===== src/rtl/regfile_wb_driver.sv =====
// Write-back driver for the integer register file: buffers execution-unit results
// in a small FIFO, retires one per cycle, and exposes pending/forward lookups for decode.
module regfile_wb_driver #(
  parameter int DATA_W = 32,
  parameter int ADDR_W = 5,
  parameter int DEPTH  = 4
) (
  input  logic                         clk,
  input  logic                         rst,
  input  logic                         wb_valid,
  output logic                         wb_ready,
  input  logic [ADDR_W-1:0]            wb_addr,
  input  logic [DATA_W-1:0]            wb_data,
  output logic                         wd_en,
  output logic [ADDR_W-1:0]            wd_sel,
  output logic [DATA_W-1:0]            data,
  input  logic [ADDR_W-1:0]            rs1_add,
  input  logic [ADDR_W-1:0]            rs2_add,
  output logic                         rs1_pending,
  output logic                         rs2_pending,
  output logic [DATA_W-1:0]            rs1_fwd,
  output logic [DATA_W-1:0]            rs2_fwd,
  output logic [$clog2(DEPTH+1)-1:0]   count
);

  localparam int PTR_W = $clog2(DEPTH);
  localparam int CNT_W = $clog2(DEPTH + 1);

  logic [ADDR_W-1:0] mem_addr [DEPTH];
  logic [DATA_W-1:0] mem_data [DEPTH];
  logic [PTR_W-1:0]  rd_ptr;
  logic [PTR_W-1:0]  wr_ptr;
  logic              push;
  logic              pop;

  assign wb_ready = (count != CNT_W'(DEPTH));
  // Writes to x0 are acknowledged but never stored.
  assign push     = wb_valid && wb_ready && (wb_addr != '0);
  assign pop      = (count != '0);

  // Stage p0: request FIFO
  always_ff @(posedge clk) begin
    if (push) begin
      mem_addr[wr_ptr] <= wb_addr;
      mem_data[wr_ptr] <= wb_data;
    end
  end

  always_ff @(posedge clk or negedge rst) begin
    if (!rst) begin
      rd_ptr <= '0;
      wr_ptr <= '0;
      count  <= '0;
    end else begin
      if (push) wr_ptr <= wr_ptr + PTR_W'(1);
      if (pop)  rd_ptr <= rd_ptr + PTR_W'(1);
      count <= count + CNT_W'(push) - CNT_W'(pop);
    end
  end

  // Stage p1: register-file write port
  always_ff @(posedge clk or negedge rst) begin
    if (!rst) begin
      wd_en  <= 1'b0;
      wd_sel <= '0;
      data   <= '0;
    end else if (pop) begin
      wd_en  <= 1'b1;
      wd_sel <= mem_addr[rd_ptr];
      data   <= mem_data[rd_ptr];
    end else begin
      wd_en  <= 1'b0;
    end
  end

  // Newest match wins: output register first, then FIFO head to tail overrides it.
  function automatic logic [DATA_W:0] lookup(input logic [ADDR_W-1:0] a);
    logic              hit;
    logic [DATA_W-1:0] val;
    logic [PTR_W-1:0]  idx;
    hit = 1'b0;
    val = '0;
    if (wd_en && (wd_sel == a)) begin
      hit = 1'b1;
      val = data;
    end
    for (int i = 0; i < DEPTH; i++) begin
      idx = rd_ptr + PTR_W'(i);
      if ((CNT_W'(i) < count) && (mem_addr[idx] == a)) begin
        hit = 1'b1;
        val = mem_data[idx];
      end
    end
    if (a == '0) begin
      hit = 1'b0;
      val = '0;
    end
    return {hit, val};
  endfunction

  always_comb begin
    {rs1_pending, rs1_fwd} = lookup(rs1_add);
    {rs2_pending, rs2_fwd} = lookup(rs2_add);
  end

endmodule

===== config.mk =====
export PLATFORM = asap7
export DESIGN_NAME = regfile_wb_driver
export DESIGN_NICKNAME = d
export VERILOG_FILES = /design/src/rtl/regfile_wb_driver.sv
export SDC_FILE = /design/constraint.sdc
export NUM_CORES = 1
export LEC_CHECK = 0
export BUFFER_PORTS_ARGS = -buffer_cell BUFx4_ASAP7_75t_R
export CORE_MARGIN = 1
export CORE_UTILIZATION = 48
export CORNER = BC
export CTS_CLUSTER_SIZE = 28
export DETAILED_ROUTE_END_ITERATION = 6
export GPL_ROUTABILITY_DRIVEN = 1
export MAX_ROUTING_LAYER = M5
export PLACE_DENSITY_LB_ADDON = 0.12
export SYNTH_ARGS = -nofsm -noshare
export SYNTH_HDL_FRONTEND = slang
export SYNTH_SLANG_ARGS = --single-unit
export TNS_END_PERCENT = 100

===== constraint.sdc =====
# times in ps, capacitances in fF
create_clock -name clk -period 630 [get_ports clk]
set_clock_uncertainty 5 [all_clocks]
set_input_delay 63 -clock clk [delete_from_list [all_inputs] [get_ports clk]]
set_output_delay 63 -clock clk [all_outputs]
set_load 5 [all_outputs]

===== asap7_excerpts/config.mk =====
# From asap7/config.mk (excerpt)
# The design's config.mk overrides what is set with ?=.
export DONT_USE_CELLS          = *x1p*_ASAP7* *xp*_ASAP7*
export DONT_USE_CELLS          += SDF* ICG*
export IO_PLACER_H             ?= M4
export IO_PLACER_V             ?= M5
export MIN_ROUTING_LAYER       ?= M2
export MIN_CLK_ROUTING_LAYER   ?= M4
export MAX_ROUTING_LAYER       ?= M7

===== asap7_excerpts/tech.lef =====
# From asap7/lef/asap7_tech_1x_201209.lef (excerpt)
LAYER M2
  TYPE ROUTING ;
  DIRECTION HORIZONTAL ;
  WIDTH 0.018 ;
  PITCH 0.045 0.036 ;
END M2
LAYER M3
  TYPE ROUTING ;
  DIRECTION VERTICAL ;
  PITCH 0.036 ;
  WIDTH 0.018 ;
END M3
LAYER M4
  TYPE ROUTING ;
  DIRECTION HORIZONTAL ;
  PITCH 0.048 ;
  WIDTH 0.024 ;
END M4
LAYER M5
  TYPE ROUTING ;
  DIRECTION VERTICAL ;
  PITCH 0.048 ;
  WIDTH 0.024 ;
END M5
LAYER M6
  TYPE ROUTING ;
  DIRECTION HORIZONTAL ;
  PITCH 0.064 ;
  WIDTH 0.032 ;
END M6
LAYER M7
  TYPE ROUTING ;
  DIRECTION VERTICAL ;
  PITCH 0.064 ;
  WIDTH 0.032 ;
  TYPE ROUTING ;
  DIRECTION VERTICAL ;
END M7
# From asap7/lef/asap7sc7p5t_28_R_1x_220121a.lef (excerpt)
SITE asap7sc7p5t
  CLASS CORE ;
  SIZE 0.054 BY 0.270 ;
END asap7sc7p5t

===== asap7_excerpts/setRC.tcl =====
# From asap7/setRC.tcl (excerpt)
# Resistance in kohm and capacitance in fF, per um of wire. Final timing uses extracted values instead.
set_layer_rc -layer M2 -resistance 4.62311E-02 -capacitance 1.84542E-01
set_layer_rc -layer M3 -resistance 3.63251E-02 -capacitance 1.53955E-01
set_layer_rc -layer M4 -resistance 2.03083E-02 -capacitance 1.89434E-01
set_layer_rc -layer M5 -resistance 1.93005E-02 -capacitance 1.71593E-01
set_layer_rc -layer M6 -resistance 1.18619E-02 -capacitance 1.76146E-01
set_layer_rc -layer M7 -resistance 1.25311E-02 -capacitance 1.47030E-01
set_wire_rc -signal -resistance 3.23151E-02 -capacitance 1.73323E-01
set_wire_rc -clock -resistance 5.13971E-02 -capacitance 1.44549E-01

===== asap7_excerpts/cells.lib =====
/* An excerpt, not the whole library; the values are those that the flow read. It holds, for a
   selection of cell families, the type with the most total area after synthesis of the first run.
   Some cells of the worst setup path after layout of the first run are included. Delay tables are
   given for some arcs of that path. Of an arc's conditions, only those that set its delay on the
   path are kept. The other tables are samples, cut to their first index points. Units and nominal
   conditions, the same in each file, are given once. Everything else is left out. */
/* asap7/lib/NLDM/asap7sc7p5t_AO_RVT_FF_nldm_211120.lib.gz */
library (asap7sc7p5t_AO_RVT_FF_nldm_211120) {
  delay_model : table_lookup;
  capacitive_load_unit (1,ff);
  leakage_power_unit : "1pW";
  time_unit : "1ps";
  voltage_unit : "1V";
  nom_temperature : 0;
  nom_voltage : 0.77;
  operating_conditions (PVT_0P77V_0C) {
    process : 1;
    temperature : 0;
    voltage : 0.77;
  }
  lu_table_template (delay_template_7x7_x1) {
    variable_1 : input_net_transition;
    variable_2 : total_output_net_capacitance;
  }
  cell (AO21x1_ASAP7_75t_R) {
    area : 0.08748;
    leakage_power () {
      value : 82.0151;
    }
    pin (Y) {
      direction : output;
      function : "(A1 * A2) + (B)";
    }
    pin (A1) {
      direction : input;
      capacitance : 0.620008;
    }
    pin (A2) {
      direction : input;
      capacitance : 0.634173;
    }
    pin (B) {
      direction : input;
      capacitance : 0.634463;
    }
  }
  cell (AO32x1_ASAP7_75t_R) {
    area : 0.11664;
    pin (Y) {
      direction : output;
      function : "(A1 * A2 * A3) + (B1 * B2)";
      timing () {
        related_pin : "A2";
        timing_sense : positive_unate;
        timing_type : combinational;
        when : "(A1 * A3 * B1 * !B2)";
        cell_rise (delay_template_7x7_x1) {
          index_1 ("5, 10, 20, 40, 80, 160, 320");
          index_2 ("0.72, 1.44, 2.88, 5.76, 11.52, 23.04, 46.08");
          values ( \
            "16.745, 19.3636, 23.8437, 31.8623, 47.1565, 77.3788, 137.679", \
            "17.7697, 20.3911, 24.871, 32.8911, 48.1885, 78.412, 138.716", \
            "19.7303, 22.3629, 26.8521, 34.8816, 50.1866, 80.4118, 140.716", \
            "22.6016, 25.279, 29.887, 37.9838, 53.3464, 83.5732, 143.883", \
            "26.6787, 29.4315, 34.0463, 42.2271, 57.631, 87.9867, 148.315", \
            "31.5486, 34.5116, 39.2733, 47.5317, 62.947, 93.2688, 153.73", \
            "36.8182, 40.1291, 45.2869, 53.8413, 69.3341, 99.7439, 160.082" \
          );
        }
      }
    }
    pin (A1) {
      direction : input;
      capacitance : 0.555933;
    }
    pin (A2) {
      direction : input;
      capacitance : 0.469737;
    }
    pin (A3) {
      direction : input;
      capacitance : 0.517448;
    }
    pin (B1) {
      direction : input;
      capacitance : 0.485909;
    }
    pin (B2) {
      direction : input;
      capacitance : 0.443089;
    }
  }
}
/* asap7/lib/NLDM/asap7sc7p5t_INVBUF_RVT_FF_nldm_220122.lib.gz */
library (asap7sc7p5t_INVBUF_RVT_FF_nldm_211120) {
  lu_table_template (delay_template_7x7_x1) {
    variable_1 : input_net_transition;
    variable_2 : total_output_net_capacitance;
  }
  cell (BUFx6f_ASAP7_75t_R) {
    area : 0.1458;
    pin (Y) {
      direction : output;
      function : "A";
      timing () {
        related_pin : "A";
        timing_sense : positive_unate;
        timing_type : combinational;
        cell_fall (delay_template_7x7_x1) {
          index_1 ("5, 10, 20, 40, 80, 160, 320");
          index_2 ("2.88, 5.76, 11.52, 23.04, 46.08, 92.16, 184.32");
          values ( \
            "11.6621, 13.293, 16.0337, 20.8956, 30.1405, 48.369, 84.7359", \
            "13.3651, 14.9841, 17.745, 22.5971, 31.841, 50.0699, 86.4332", \
            "16.4406, 18.0847, 20.795, 25.6444, 34.9128, 53.1437, 89.5148", \
            "20.8547, 22.59, 25.426, 30.38, 39.6808, 57.9089, 94.2168", \
            "27.0463, 28.9333, 31.9833, 37.1106, 46.4456, 64.7215, 101.006", \
            "35.7222, 37.8226, 41.1084, 46.4533, 55.8543, 74.0139, 110.301", \
            "48.2373, 50.5824, 54.2681, 60.1279, 69.7688, 87.9994, 124.265" \
          );
        }
      }
    }
    pin (A) {
      direction : input;
      capacitance : 1.33316;
    }
  }
}
/* asap7/lib/NLDM/asap7sc7p5t_OA_RVT_FF_nldm_211120.lib.gz */
library (asap7sc7p5t_OA_RVT_FF_nldm_211120) {
  cell (OA21x2_ASAP7_75t_R) {
    area : 0.10206;
    leakage_power () {
      value : 118.393;
    }
    pin (Y) {
      direction : output;
      function : "(A1 * B) + (A2 * B)";
    }
    pin (A1) {
      direction : input;
      capacitance : 0.618357;
    }
    pin (A2) {
      direction : input;
      capacitance : 0.64849;
    }
    pin (B) {
      direction : input;
      capacitance : 0.636321;
    }
  }
}
/* asap7/lib/NLDM/asap7sc7p5t_SIMPLE_RVT_FF_nldm_211120.lib.gz */
library (asap7sc7p5t_SIMPLE_RVT_FF_nldm_250407) {
  cell (NAND2x1_ASAP7_75t_R) {
    area : 0.08748;
    cell_leakage_power : 73.0228;
    leakage_power () {
      value : 73.0228;
    }
    pin (Y) {
      direction : output;
      function : "(!A) + (!B)";
    }
    pin (A) {
      direction : input;
      capacitance : 1.07898;
    }
    pin (B) {
      direction : input;
      capacitance : 1.08055;
    }
  }
  cell (NOR2x1_ASAP7_75t_R) {
    area : 0.08748;
    cell_leakage_power : 45.8729;
    leakage_power () {
      value : 45.8729;
    }
    pin (Y) {
      direction : output;
      function : "(!A * !B)";
    }
    pin (A) {
      direction : input;
      capacitance : 1.08944;
    }
    pin (B) {
      direction : input;
      capacitance : 1.10419;
    }
  }
}
/* asap7/lib/NLDM/asap7sc7p5t_SEQ_RVT_FF_nldm_220123.lib */
library (asap7sc7p5t_SEQ_RVT_FF_nldm_220123) {
  power_lut_template (passive_power_template_7x1) {
    variable_1 : input_transition_time;
  }
  cell (DFFHQNx1_ASAP7_75t_R) {
    area : 0.2916;
    leakage_power () {
      value : 150.698;
    }
    pin (QN) {
      direction : output;
      function : "IQN";
    }
    pin (CLK) {
      direction : input;
      capacitance : 0.52201;
      internal_power () {
        when : "(!D * !QN)";
        fall_power (passive_power_template_7x1) {
          index_1 ("5, 10, 20");
          values ( \
            "0.729938, 0.724046, 0.718802" \
          );
        }
      }
    }
    pin (D) {
      direction : input;
      capacitance : 0.62135;
    }
    ff (IQN,IQNN) {
      clocked_on : "CLK";
      next_state : "!D";
    }
  }
}

Use of the excerpt's cells after synthesis of the first run

Cells by type:

| cell             | number | area (um2) |
|---|---|---|
| DFFHQNx1         | 148    | 43.157 |
| AO21x1           | 360    | 31.493 |
| NAND2x1          | 189    | 16.534 |
| OA21x2           | 140    | 14.288 |
| NOR2x1           | 161    | 14.084 |
| AO32x1           | 34     | 3.966 |
| BUFx6f           | 2      | 0.292 |
| other types (32) | 1070   | 120.679 |
| total            | 2104   | 244.492 |

Cell delays on the worst setup path of the routed design of the first run

Loads are pin plus wire capacitance. Wire resistance can move a delay away from a plain table lookup.

Kind: register to output
Clock arrival at the launching flip-flop: 67.3 ps

Arcs:

| cell        | timing arc | transitions  | input wire delay (ps) | slew at the input (ps) | fanout | output load (fF) | arc delay (ps) | output arrival (ps) |
|---|---|---|---|---|---|---|---|---|
| DFFASRHQNx1 | CLK -> QN  | rise -> fall | 0.0                   | 13.8                   | 2      | 3.97             | 52.9           | 120.2 |
| BUFx6f      | A -> Y     | fall -> fall | 0.1                   | 33.3                   | 87     | 68.81            | 35.8           | 156.2 |
| OA211x2     | C -> Y     | fall -> fall | 11.4                  | 78.7                   | 1      | 0.73             | 49.2           | 216.7 |
| AO21x1      | B -> Y     | fall -> fall | 0.1                   | 11.2                   | 2      | 2.29             | 20.6           | 237.4 |
| XOR2x2      | B -> Y     | fall -> fall | 0.3                   | 16.6                   | 1      | 0.70             | 20.2           | 257.8 |
| OR5x1       | E -> Y     | fall -> fall | 0.1                   | 6.7                    | 2      | 2.22             | 37.7           | 295.5 |
| NOR3x1      | A -> Y     | fall -> rise | 0.2                   | 19.7                   | 35     | 31.60            | 79.3           | 375.0 |
| AO221x1     | C -> Y     | rise -> rise | 23.1                  | 217.7                  | 1      | 1.45             | 39.3           | 437.4 |
| AO32x1      | A2 -> Y    | rise -> rise | 0.3                   | 16.3                   | 1      | 1.79             | 22.6           | 460.3 |
| BUFx4       | A -> Y     | rise -> rise | 0.4                   | 17.1                   | 1      | 5.16             | 23.6           | 484.3 |

Data arrival time: 484.8 ps
Data required time: 562.0 ps
Path slack: 77.2 ps

==> metrics.md, run 1 <==
| Metric | Value |
|---|---|
| Fraction of power consumed by the clock network | 10.9% |
| Worst setup path endpoint | rs2_fwd[4] |
| Total count of hold-check failures in the final report | 0 |
| Sequential power share | 22.8% |
| Fraction of power consumed by combinational cells | 66.3% |
| Clock Tree Root | BUFx8 |
| Number of vias in the routed layout | 20.0k |
| Final antenna-violating net count | 0 |
| Number of cells in the finished layout apart from fillers | 2322 |
| Maxcap violations | 0 |
| FF-to-FF End | mem_data[2][25] |
| Cell Area, Synth | 244 µm² |
| Area of the die | 604 µm² |
| Worst hold path type | input port to async pin |
| Worst-path cell chain | BUFx6f > OA211x2 > AO21x1 > XOR2x2 > OR5x1 > NOR3x1 > AO221x1 > AO32x1 > BUFx4 |
| Drt via density | 8.62 |
| Outcome | finished clean |
| Core Region | 505 µm² |
| CTS Buffer Depth | 2 |
| Launch point of the worst reg-to-reg path | count[2] |
| Synth Instances | 2104 |
| Longest individual stage delay on the worst path | 79 ps |
| Number of clock sinks seen by CTS | 193 |
| Switching power as a share of total power | 45.7% |
| Yosys cell types | 39 |
| Synth Flop Type | DFFHQNx1 |
| Post-route minimum period | 553 ps |
| Die span in y | 24.6 µm |
| Post-synth ARST share | 23.3% |
| Fraction of layout cells with a size suffix above 1 | 30.7% |
| First-pass detailed-route iteration total | 4 |
| Initial core utilization | 48.4% |
| Final critical-path setup slack | 77.2 ps |
| Port bufs | 157 |
| Leakage dissipation | 170 nW |
| Pin count of the biggest net entering global routing | 109 |
| Area contributors post-synth | DFFHQNx1 18%, AO21x1 13%, DFFASRHQNx1 7.0% |
| Actual slew at the worst max-slew pin | 270 ps |
| Unrepaired setup endpoints after global routing | false |
| Final routed wirelength across all metal layers | 6620 µm |
| Area fraction of the dominant cell type after synthesis | 17.7% |
| Clock latency on the worst-skew pair | 70 ps |
| Final-report max-slew violation count | 0 |
| Post-layout nets | 2193 |
| Standard-cell row count | 83 |
| Type of the worst setup path | flop to output pin |
| Drt wl/cell | 2.85 µm |
| Crit path required time | 562 ps |
| Endpoints failing setup | 0 |
| Remaining global-route overflow | 0 |
| Yosys warning total | 1 |
| Share of the yosys chip area belonging to registers | 24.6% |
| Library cell with the largest summed area after synthesis | DFFHQNx1 |
| Critical Path Stages | 9 |
| Final estimated routing congestion in global placement | 0.658 |
| Place WS | 159 ps |
| Number of I/O pins | 158 |
| Clock transition at path regs | 14 ps |
| Relative slew margins | 15.5% |
| Half-perimeter wire length after detailed placement | 4980 µm |
| Maximum fanout encountered on the critical timing path | 87 |
| Antenna cell count | 0 |
| Cell-internal power | 0.00274 W |
| Arr. time, crit path | 485 ps |
| Wire length of the first global-routing pass | 9790 µm |
| Pwr/cell area | 19100 nW/µm² |
| Mean area per synthesized cell | 0.116 µm² |
| Master of the slowest instance on the critical path | NOR3x1 |
| Crit path buf inv count | 2 |
| FF-to-FF path depth | 6 |
| Clock buffer count from CTS | 17 |
| Top Family by Delay on Critical Path | compound AO/OA/AOI/OAI gates |
| DRC marker count from the first detailed-route iteration | 630 |
| Die boundary width | 24.6 µm |
| Worst IR drop on VDD | 6.47 mV |
| Final cycle utilization of the critical path | 87.7% |
| Endpoint kind of the worst setup timing path | output pin |
| DRC violations left | 0 |
| Highest Clock Rate | 1.81 GHz |
| P_sw | 0.00231 W |
| Vias in the first global route | 16.3k |
| Total Neg Setup Slack | 0 ps |
| Post-synthesis to final-layout area growth | 8.07% |
| Global routing usage summed across all routing layers | 16.9% |
| # placed instances | 2290 |
| Setup slack of the worst register-to-register path | 252 ps |
| Total of flip-flops plus latches after synthesis | 193 |
| TritonCTS clock tree | done |
| Post-CTS Setup Bufs | 0 |
| Sort of element at the start of the critical path | flop |
| Worst setup startpoint | rd_ptr[1] |
| Htree depth | 4 |
| Count of hold buffers inserted by post-cts repair | 0 |
| Number of gates given a new drive strength after cts | 0 |
==> synth_stat cells (all sizes together) (32+ instances only) <==
master and count:
AND2 144, AO21 360, AO221 32, AO32 34, AOI21 133, AOI211 64, AOI22 33, BUF 203
DFFASRHQN 45, DFFHQN 148, INV 141, NAND2 189, NOR2 161, OA21 140, OA211 95, OAI22 32
==> through the flow <==
| step | instance area, µm² | hold WS, ps | power, W | util [%] |
|---|---|---|---|---|
| 5_1_grt | 264 | 1.56 | 0.00521 | 52.4 |
| 3_3_place_gp | 255 | 43.8 | 0.00443 | 50.5 |
| 3_5_place_dp | 255 | 44.0 | 0.00446 | 50.5 |
| 4_1_cts | 264 | 6.02 | 0.00500 | 52.4 |
| 6_report | 264 | 2.06 | 0.00505 | 52.4 |
| 2_1_floorplan | 246 | 41.1 | 0.00399 | - |
==> cells in the final DEF (no fill, tap or decap), types with 9 or more instances in the layout <==
master,n
AOI22x1,33
BUFx3,15
TIEHIx1,45
DFFASRHQNx1,45
AO21x1,360
AO32x1,34
OA211x2,95
AOI21x1,133
AOI211x1,64
NAND2x1,189
BUFx4,157
BUFx16f,16
AO221x1,32
DFFHQNx1,148
AND2x2,144
XOR2x2,10
OR3x1,18
OAI21x1,15
OR2x2,23
XNOR2x2,22
OA21x2,140
OAI22x1,32
NOR2x1,161
INVx1,139
AND3x1,9
OR4x1,21
==> layout make-up <==
class,count,area (µm²)
Tie cell,45,1.97
Clock inverter,11,3.06
Sequential cell,193,60.2
Fill cell,2762,240
Timing Repair Buffer,179,18.4
Clock buffer,21,6.53
Tap cell,166,4.84
Inverter,141,6.24
Multi-Input combinational cell,1566,163
==> cell families after synthesis <==
family | after synthesis | share of synthesized area (%)
buffers and inverters | 344 | 8.78
xor gates and xnor gates | 35 | 2.31
AOI/OAI and AO/OA | 948 | 43.1
DFF | 193 | 24.6
and+or+nand+nor | 583 | 21.2
other | 1 | 0.0179
==> how the worst min path moves through the flow <==
stage                      end  cells past startpoint       startpoint  slack (ps)
2_1_floorplan         count[0]                      0              rst          41
3_3_place_gp   mem_data[1][24]                      2  mem_data[1][24]          44
3_5_place_dp   mem_data[1][24]                      2  mem_data[1][24]          44
4_1_cts               data[31]                      1              rst           6
5_1_grt               data[11]                      1              rst           2
6_report              data[11]                      1              rst           2
==> registers in the layout, summed over array words and instances, names as in the netlist <==
register,flops
mem_data,128
data,32
mem_addr,20
wd_sel,5
count,3
rd_ptr,2
wr_ptr,2
wd_en,1
==> worst register-to-register path, stage by stage (launching register included) <==
cell         delay, ps
DFFASRHQNx1         92
OR3x1               32
AND3x1              37
AND3x2              89
BUFx3               74
NOR2x1              23
AO21x1              18
==> routing by layer <==
metal | GRT usage [%] | vias to the layer above | wire (µm)
M1 | - | 7431 | -
M2 | 37.6 | 10900 | 3050
M3 | 19.1 | 1524 | 2470
M4 | 5.51 | 137 | 994
M5 | 2.10 | 0 | 110
M6 | - | 0 | 0
M7 | - | - | 0
==> power groups by stage <==
stage / logic (W) / clock network, W / registers, W
floorplan: 0.00286 / 0 / 0.00113
global placement: 0.00327 / 0 / 0.00116
detailed placement: 0.00329 / 0 / 0.00116
CTS: 0.00330 / 0.000553 / 0.00115
global route: 0.00347 / 0.000569 / 0.00117
finish: 0.00335 / 0.000548 / 0.00115
Note: power is estimated with default switching activity, not from simulation.
==> inputs of run 2 (changes only) <==
CORE_UTILIZATION = 55   (was 48)
==> run 2 against run 1 <==
Register-to-register slack worse by 9 ps. Clock-buffer cell count increased by 1. Clock power fell by 24%. Non-clock buffer count is 4 higher. Sequential cell count unchanged. Fmax down 3.4%. Total power shrank 2.7%. Hold slack better by 0.93 ps. Cell area fell by 1.1%. Sequential power about the same.
==> metrics.md, run 2 (synthesized netlist as in run 1, its figures left out) <==
| Metric | Value |
|---|---|
| Post-synthesis to final-layout area growth | 6.88% |
| Top flop regs | mem_data: 128 flops, data: 32 flops, mem_addr: 20 flops |
| Arr. time, crit path | 504 ps |
| Clock buffer count from CTS | 17 |
| Final-report max-slew violation count | 0 |
| Actual slew at the worst max-slew pin | 232 ps |
| Pin count of the biggest net entering global routing | 126 |
| Area of the die | 533 µm² |
| Sequential power share | 23.4% |
| CTS Buffer Depth | 2 |
| Final estimated routing congestion in global placement | 0.721 |
| Standard-cell row count | 77 |
| Post-CTS Setup Bufs | 0 |
| Pwr/cell area | 18800 nW/µm² |
| Highest-count cells in the layout ignoring fill and taps | 360 x AO21x1, 189 x NAND2x1, 161 x NOR2x1 |
| Number of I/O pins | 158 |
| Final cycle utilization of the critical path | 90.8% |
| Maximum fanout encountered on the critical timing path | 120 |
| Htree depth | 4 |
| Maxcap violations | 0 |
| Fraction of power consumed by the clock network | 8.4% |
| Count of hold buffers inserted by post-cts repair | 0 |
| Fraction of power consumed by combinational cells | 68.1% |
| Clock Tree Root | BUFx4 |
| Number of gates given a new drive strength after cts | 0 |
| Vias in the first global route | 16.5k |
| Cell-internal power | 0.00263 W |
| Final non-filler cell area | 261 µm² |
| Total Neg Setup Slack | 0 ps |
| Worst hold path type | input port to async pin |
| Number of vias in the routed layout | 20.1k |
| Port bufs | 157 |
| Highest Clock Rate | 1.75 GHz |
| Number of fill cells in the layout | 2337 |
| Clock latency on the worst-skew pair | 70 ps |
| Fraction of layout cells with a size suffix above 1 | 30.8% |
| Outcome | finished clean |
| Drt wl/cell | 2.83 µm |
| Unrepaired setup endpoints after global routing | false |
| Half-perimeter wire length after detailed placement | 4850 µm |
| Final routed wirelength across all metal layers | 6550 µm |
| First-pass detailed-route iteration total | 5 |
| Clock transition at path regs | 16 ps |
| Post-layout nets | 2197 |
| Leakage dissipation | 169 nW |
| Core Region | 437 µm² |
| Endpoint kind of the worst setup timing path | output pin |
| Drt via density | 8.68 |
| Worst IR drop on VDD | 6.16 mV |
| P_sw | 0.00228 W |
| Type of the worst setup path | flop to output pin |
| Final antenna-violating net count | 0 |
| Number of clock sinks seen by CTS | 193 |
| Post-route minimum period | 572 ps |
| DRC marker count from the first detailed-route iteration | 603 |
| Die boundary width | 23.1 µm |
| Wire length of the first global-routing pass | 9660 µm |
| Remaining global-route overflow | 0 |
| DRC violations left | 0 |
| Total count of hold-check failures in the final report | 0 |
| Flip-flop count of the largest register after layout | 128 |
| Total placed instance area | 255 µm² |
| Antenna cell count | 0 |
| Top register by number of flip-flops | mem_data |
| Most common cell after layout, fill and taps aside | AO21x1 |
| Initial core utilization | 56.0% |
| Switching power as a share of total power | 46.4% |
| Die span in y | 23.1 µm |
| Relative slew margins | 27.6% |
| Sort of element at the start of the critical path | flop |
| TritonCTS clock tree | done |
| Crit path required time | 562 ps |
| Global routing usage summed across all routing layers | 18.9% |
| Endpoints failing setup | 0 |
[run 2: cell count changes in the layout (fill, tap and decap cells not counted), sizes merged]
cell     previous run  this run
BUF               200       205
CKINVDC             8         4
INV               144       146
[run 2: path summary, 6_finish.rpt]
kind	startpoint	endpoint	slack (ps)	cells after the start
max	rd_ptr[1]	rs1_fwd[21]	58	11
min	rst	data[27]	3	1
max reg2reg	count[2]	mem_addr[2][4]	243	6
min reg2reg	mem_data[1][24]	mem_data[1][24]	44	2
max in group asynchronous	rst	data[15]	584	1
min in group clk	wb_data[28]	mem_data[1][28]	9	2
[run 2: stage by stage]
step | utilization [%] | power (W) | cells | worst slack, ps | hold WS [ps]
2_1_floorplan | - | 0.00399 | 2148 | 275 | 41.1
3_3_place_gp | 58.3 | 0.00441 | 2281 | 148 | 43.5
5_1_grt | 59.8 | 0.00505 | 2313 | 43.5 | 0.102
4_1_cts | 59.8 | 0.00485 | 2313 | 70.3 | 0.255
6_report | 59.8 | 0.00491 | 2313 | 58.0 | 2.99
3_5_place_dp | 58.4 | 0.00445 | 2282 | 148 | 43.2
[run 2: routing by layer]
metal	up-vias	global-route usage, %	wire length (µm)
M4	135	7.41	1270
M3	1830	21.7	2490
M1	7439	-	-
M5	0	2.16	95
M2	10700	41.0	2700
M7	-	-	0
M6	0	-	0
[run 2: layout make-up]
cell class,instances,area [µm²],share of cell area (%)
Clock buffer,22,4.67,1.79
Clock inverter,9,1.78,0.681
Inverter,141,6.24,2.39
Multi-Input combinational cell,1566,163,62.4
Sequential cell,193,60.2,23.0
Tap cell,154,4.49,1.72
Tie cell,45,1.97,0.753
Timing Repair Buffer,183,18.9,7.25
[run 2: worst max-delay path, cell delays in order (launching register included)]
cell and delay (ps):
DFFASRHQNx1 51, BUFx3 48, BUFx6f 38, NOR2x1 24
AOI221x1 16, AND5x1 33, OA211x2 23, AND2x2 52
BUFx3 40, AOI21x1 13, OAI22x1 14, BUFx4 25
[run 2: power by group through the flow]
| stage | clock network [W] | registers (W) | logic, W |
|---|---|---|---|
| after floorplan | 0 | 0.00113 | 0.00286 |
| after global placement | 0 | 0.00116 | 0.00325 |
| after detailed placement | 0 | 0.00116 | 0.00328 |
| after CTS | 0.000417 | 0.00115 | 0.00329 |
| after global routing | 0.000431 | 0.00117 | 0.00345 |
| final | 0.000414 | 0.00115 | 0.00335 |
==> inputs of run 3 (changes only) <==
REMOVE_ABC_BUFFERS = 1   (was unset)
==> run 3 against run 2 <==
Fmax fell by 5.6%. Combinational power fell by 4%. Hold slack improved by 3.5 ps. Total power fell by 3.1%. Die area did not move. Cell count barely moved. First-iteration DRC count fell by 19%. Clock power fell by 4%. Via count fell by 1.4%.
==> metrics.md, run 3 (synthesized netlist as in run 1, its figures left out) <==
| Metric | Value |
|---|---|
| Outcome | finished clean |
| Arr. time, crit path | 538 ps |
| Post-CTS Setup Bufs | 0 |
| Clock Tree Root | BUFx4 |
| Area of the die | 533 µm² |
| Pin count of the biggest net entering global routing | 106 |
| Most common cell after layout, fill and taps aside | AO21x1 |
| Drt wl/cell | 2.68 µm |
| Post-route minimum period | 606 ps |
| Antenna cell count | 0 |
| Share of the core filled with cells in the final layout | 59.6% |
| Number of clock sinks seen by CTS | 193 |
| Unrepaired setup endpoints after global routing | false |
| Master of the slowest instance on the critical path | AND2x2 |
| Number of I/O pins | 158 |
| Vias in the first global route | 17.3k |
| Fraction of layout cells with a size suffix above 1 | 30.8% |
| Highest-count cells in the layout ignoring fill and taps | 360 x AO21x1, 189 x NAND2x1, 161 x NOR2x1 |
| Worst IR drop on VDD | 7.27 mV |
| Routed length on M4 | 697 µm |
| Area of combinational cells with multiple inputs | 163 µm² |
| Post-synthesis to final-layout area growth | 6.52% |
| Number of fill cells in the layout | 2453 |
| Drt via density | 8.55 |
| Port bufs | 157 |
| Total count of hold-check failures in the final report | 0 |
| DRC violations left | 0 |
| Final estimated routing congestion in global placement | 0.653 |
| Clock buffer count from CTS | 17 |
| First-pass detailed-route iteration total | 4 |
| Endpoints failing setup | 0 |
| Remaining global-route overflow | 0 |
| Top register by number of flip-flops | mem_data |
| Actual slew at the worst max-slew pin | 306 ps |
| Design Power | 0.00476 W |
| Worst-path cell chain | BUFx6f > BUFx3 > AO21x1 > XNOR2x2 > AND4x1 > AND2x2 > AOI21x1 > OAI22x1 > BUFx4 |
| Worst hold slack | 6.49 ps |
| Flip-flop count of the largest register after layout | 128 |
| Wire length of the first global-routing pass | 9420 µm |
| Final critical-path setup slack | 24.0 ps |
| Endpoint kind of the worst setup timing path | output pin |
| Standard-cell row count | 77 |
| Post-layout nets | 2198 |
| Worst hold path type | input port to async pin |
| Leakage dissipation | 168 nW |
| Number of vias in the routed layout | 19.8k |
| Top flop regs | mem_data: 128 flops, data: 32 flops, mem_addr: 20 flops |
| DRC marker count from the first detailed-route iteration | 487 |
| Relative slew margins | 4.48% |
| Number of gates given a new drive strength after cts | 0 |
| Length of routed wiring on M2 | 2310 µm |
| Final routed wirelength across all metal layers | 6220 µm |
| CTS Buffer Depth | 2 |
| Longest individual stage delay on the worst path | 81 ps |
| Final antenna-violating net count | 0 |
| Sort of element at the start of the critical path | flop |
| Die span in y | 23.1 µm |
| Initial core utilization | 56.0% |
| Clock latency on the worst-skew pair | 69 ps |
| Highest Clock Rate | 1.65 GHz |
| Final cycle utilization of the critical path | 96.2% |
| Half-perimeter wire length after detailed placement | 3960 µm |
| Global routing usage summed across all routing layers | 18.2% |
| Place WS | 121 ps |
| Crit path buf inv count | 3 |
| Maxcap violations | 0 |
| Maximum fanout encountered on the critical timing path | 95 |
| Clock transition at path regs | 15 ps |
| TritonCTS clock tree | done |
| Pwr/cell area | 18300 nW/µm² |
| Sequential cell area | 60.2 µm² |
| Type of the worst setup path | flop to output pin |
| Top Family by Delay on Critical Path | buffers and inverters |
| Htree depth | 4 |
| Core Region | 437 µm² |
| Die boundary width | 23.1 µm |
| M3 routed wirelength | 3090 µm |
| Crit path required time | 562 ps |
| Final-report max-slew violation count | 0 |
run 3: cell count changes in the layout (fill, tap and decap cells not counted), moves of 2 or more:
cell | before | now
BUFx12 | 1 | 3
BUFx8 | 0 | 2
BUFx2 | 1 | 3
BUFx24 | 2 | 0
CKINVDCx5p33 | 2 | 0
run 3: area by class of cell:
cell class	count	area share [%]
timing repair buffer	184	7.26
inverter	141	2.40
clock buffer	24	1.75
tie	45	0.756
clock inverter	8	0.392
tap	154	1.72
sequential	193	23.1
multi-input combinational	1566	62.6
run 3: where the power goes:
part           total, W  switching (W)  internal, W
Sequential      0.00114       0.000261     0.000881
Clock          0.000399       0.000188     0.000210
Combinational   0.00322        0.00169      0.00153
Total           0.00476        0.00214      0.00262
run 3: path summary, 6_finish.rpt:
kind / cells after the start / end / slack, ps / start
max: 9 / rs1_fwd[1] / 24 / rd_ptr[1]
min: 2 / wd_sel[2] / 6 / rst
min in group clk: 2 / mem_data[2][18] / 8 / wb_data[18]
min reg2reg: 2 / mem_data[1][24] / 44 / mem_data[1][24]
max reg2reg: 6 / mem_data[2][7] / 246 / count[2]
max in group asynchronous: 2 / data[6] / 569 / rst
run 3: routing by layer:
layer  up-vias  share of wire (%)  global-route usage, %
M6           0                  0                      -
M5           0                1.9                   2.62
M3        1335                 50                   28.8
M1        7440                  -                      -
M2       10900                 37                   33.5
M7           -                  0                      -
M4         145                 11                   2.87
run 3: stage by stage:
step,area [µm²],setup TNS (ps),std cells
final,260,0,2315
after CTS,260,0,2314
after detailed placement,255,0,2281
after global routing,260,0,2315
after floorplan,231,-65007,1945
after global placement,255,0,2281
run 3: worst reg2reg max path, stage delays in order (launching register included):
cell and delay, ps:
DFFASRHQNx1 101, OR3x1 33, AND3x1 38, AND3x2 94, BUFx3 67, NOR2x1 25
AO21x1 17
run 3: what timing repair did:
item,in CTS,in global routing
endpoints found under the setup margin,0,0
hold endpoints to repair,2,0
hold buffers,1,0
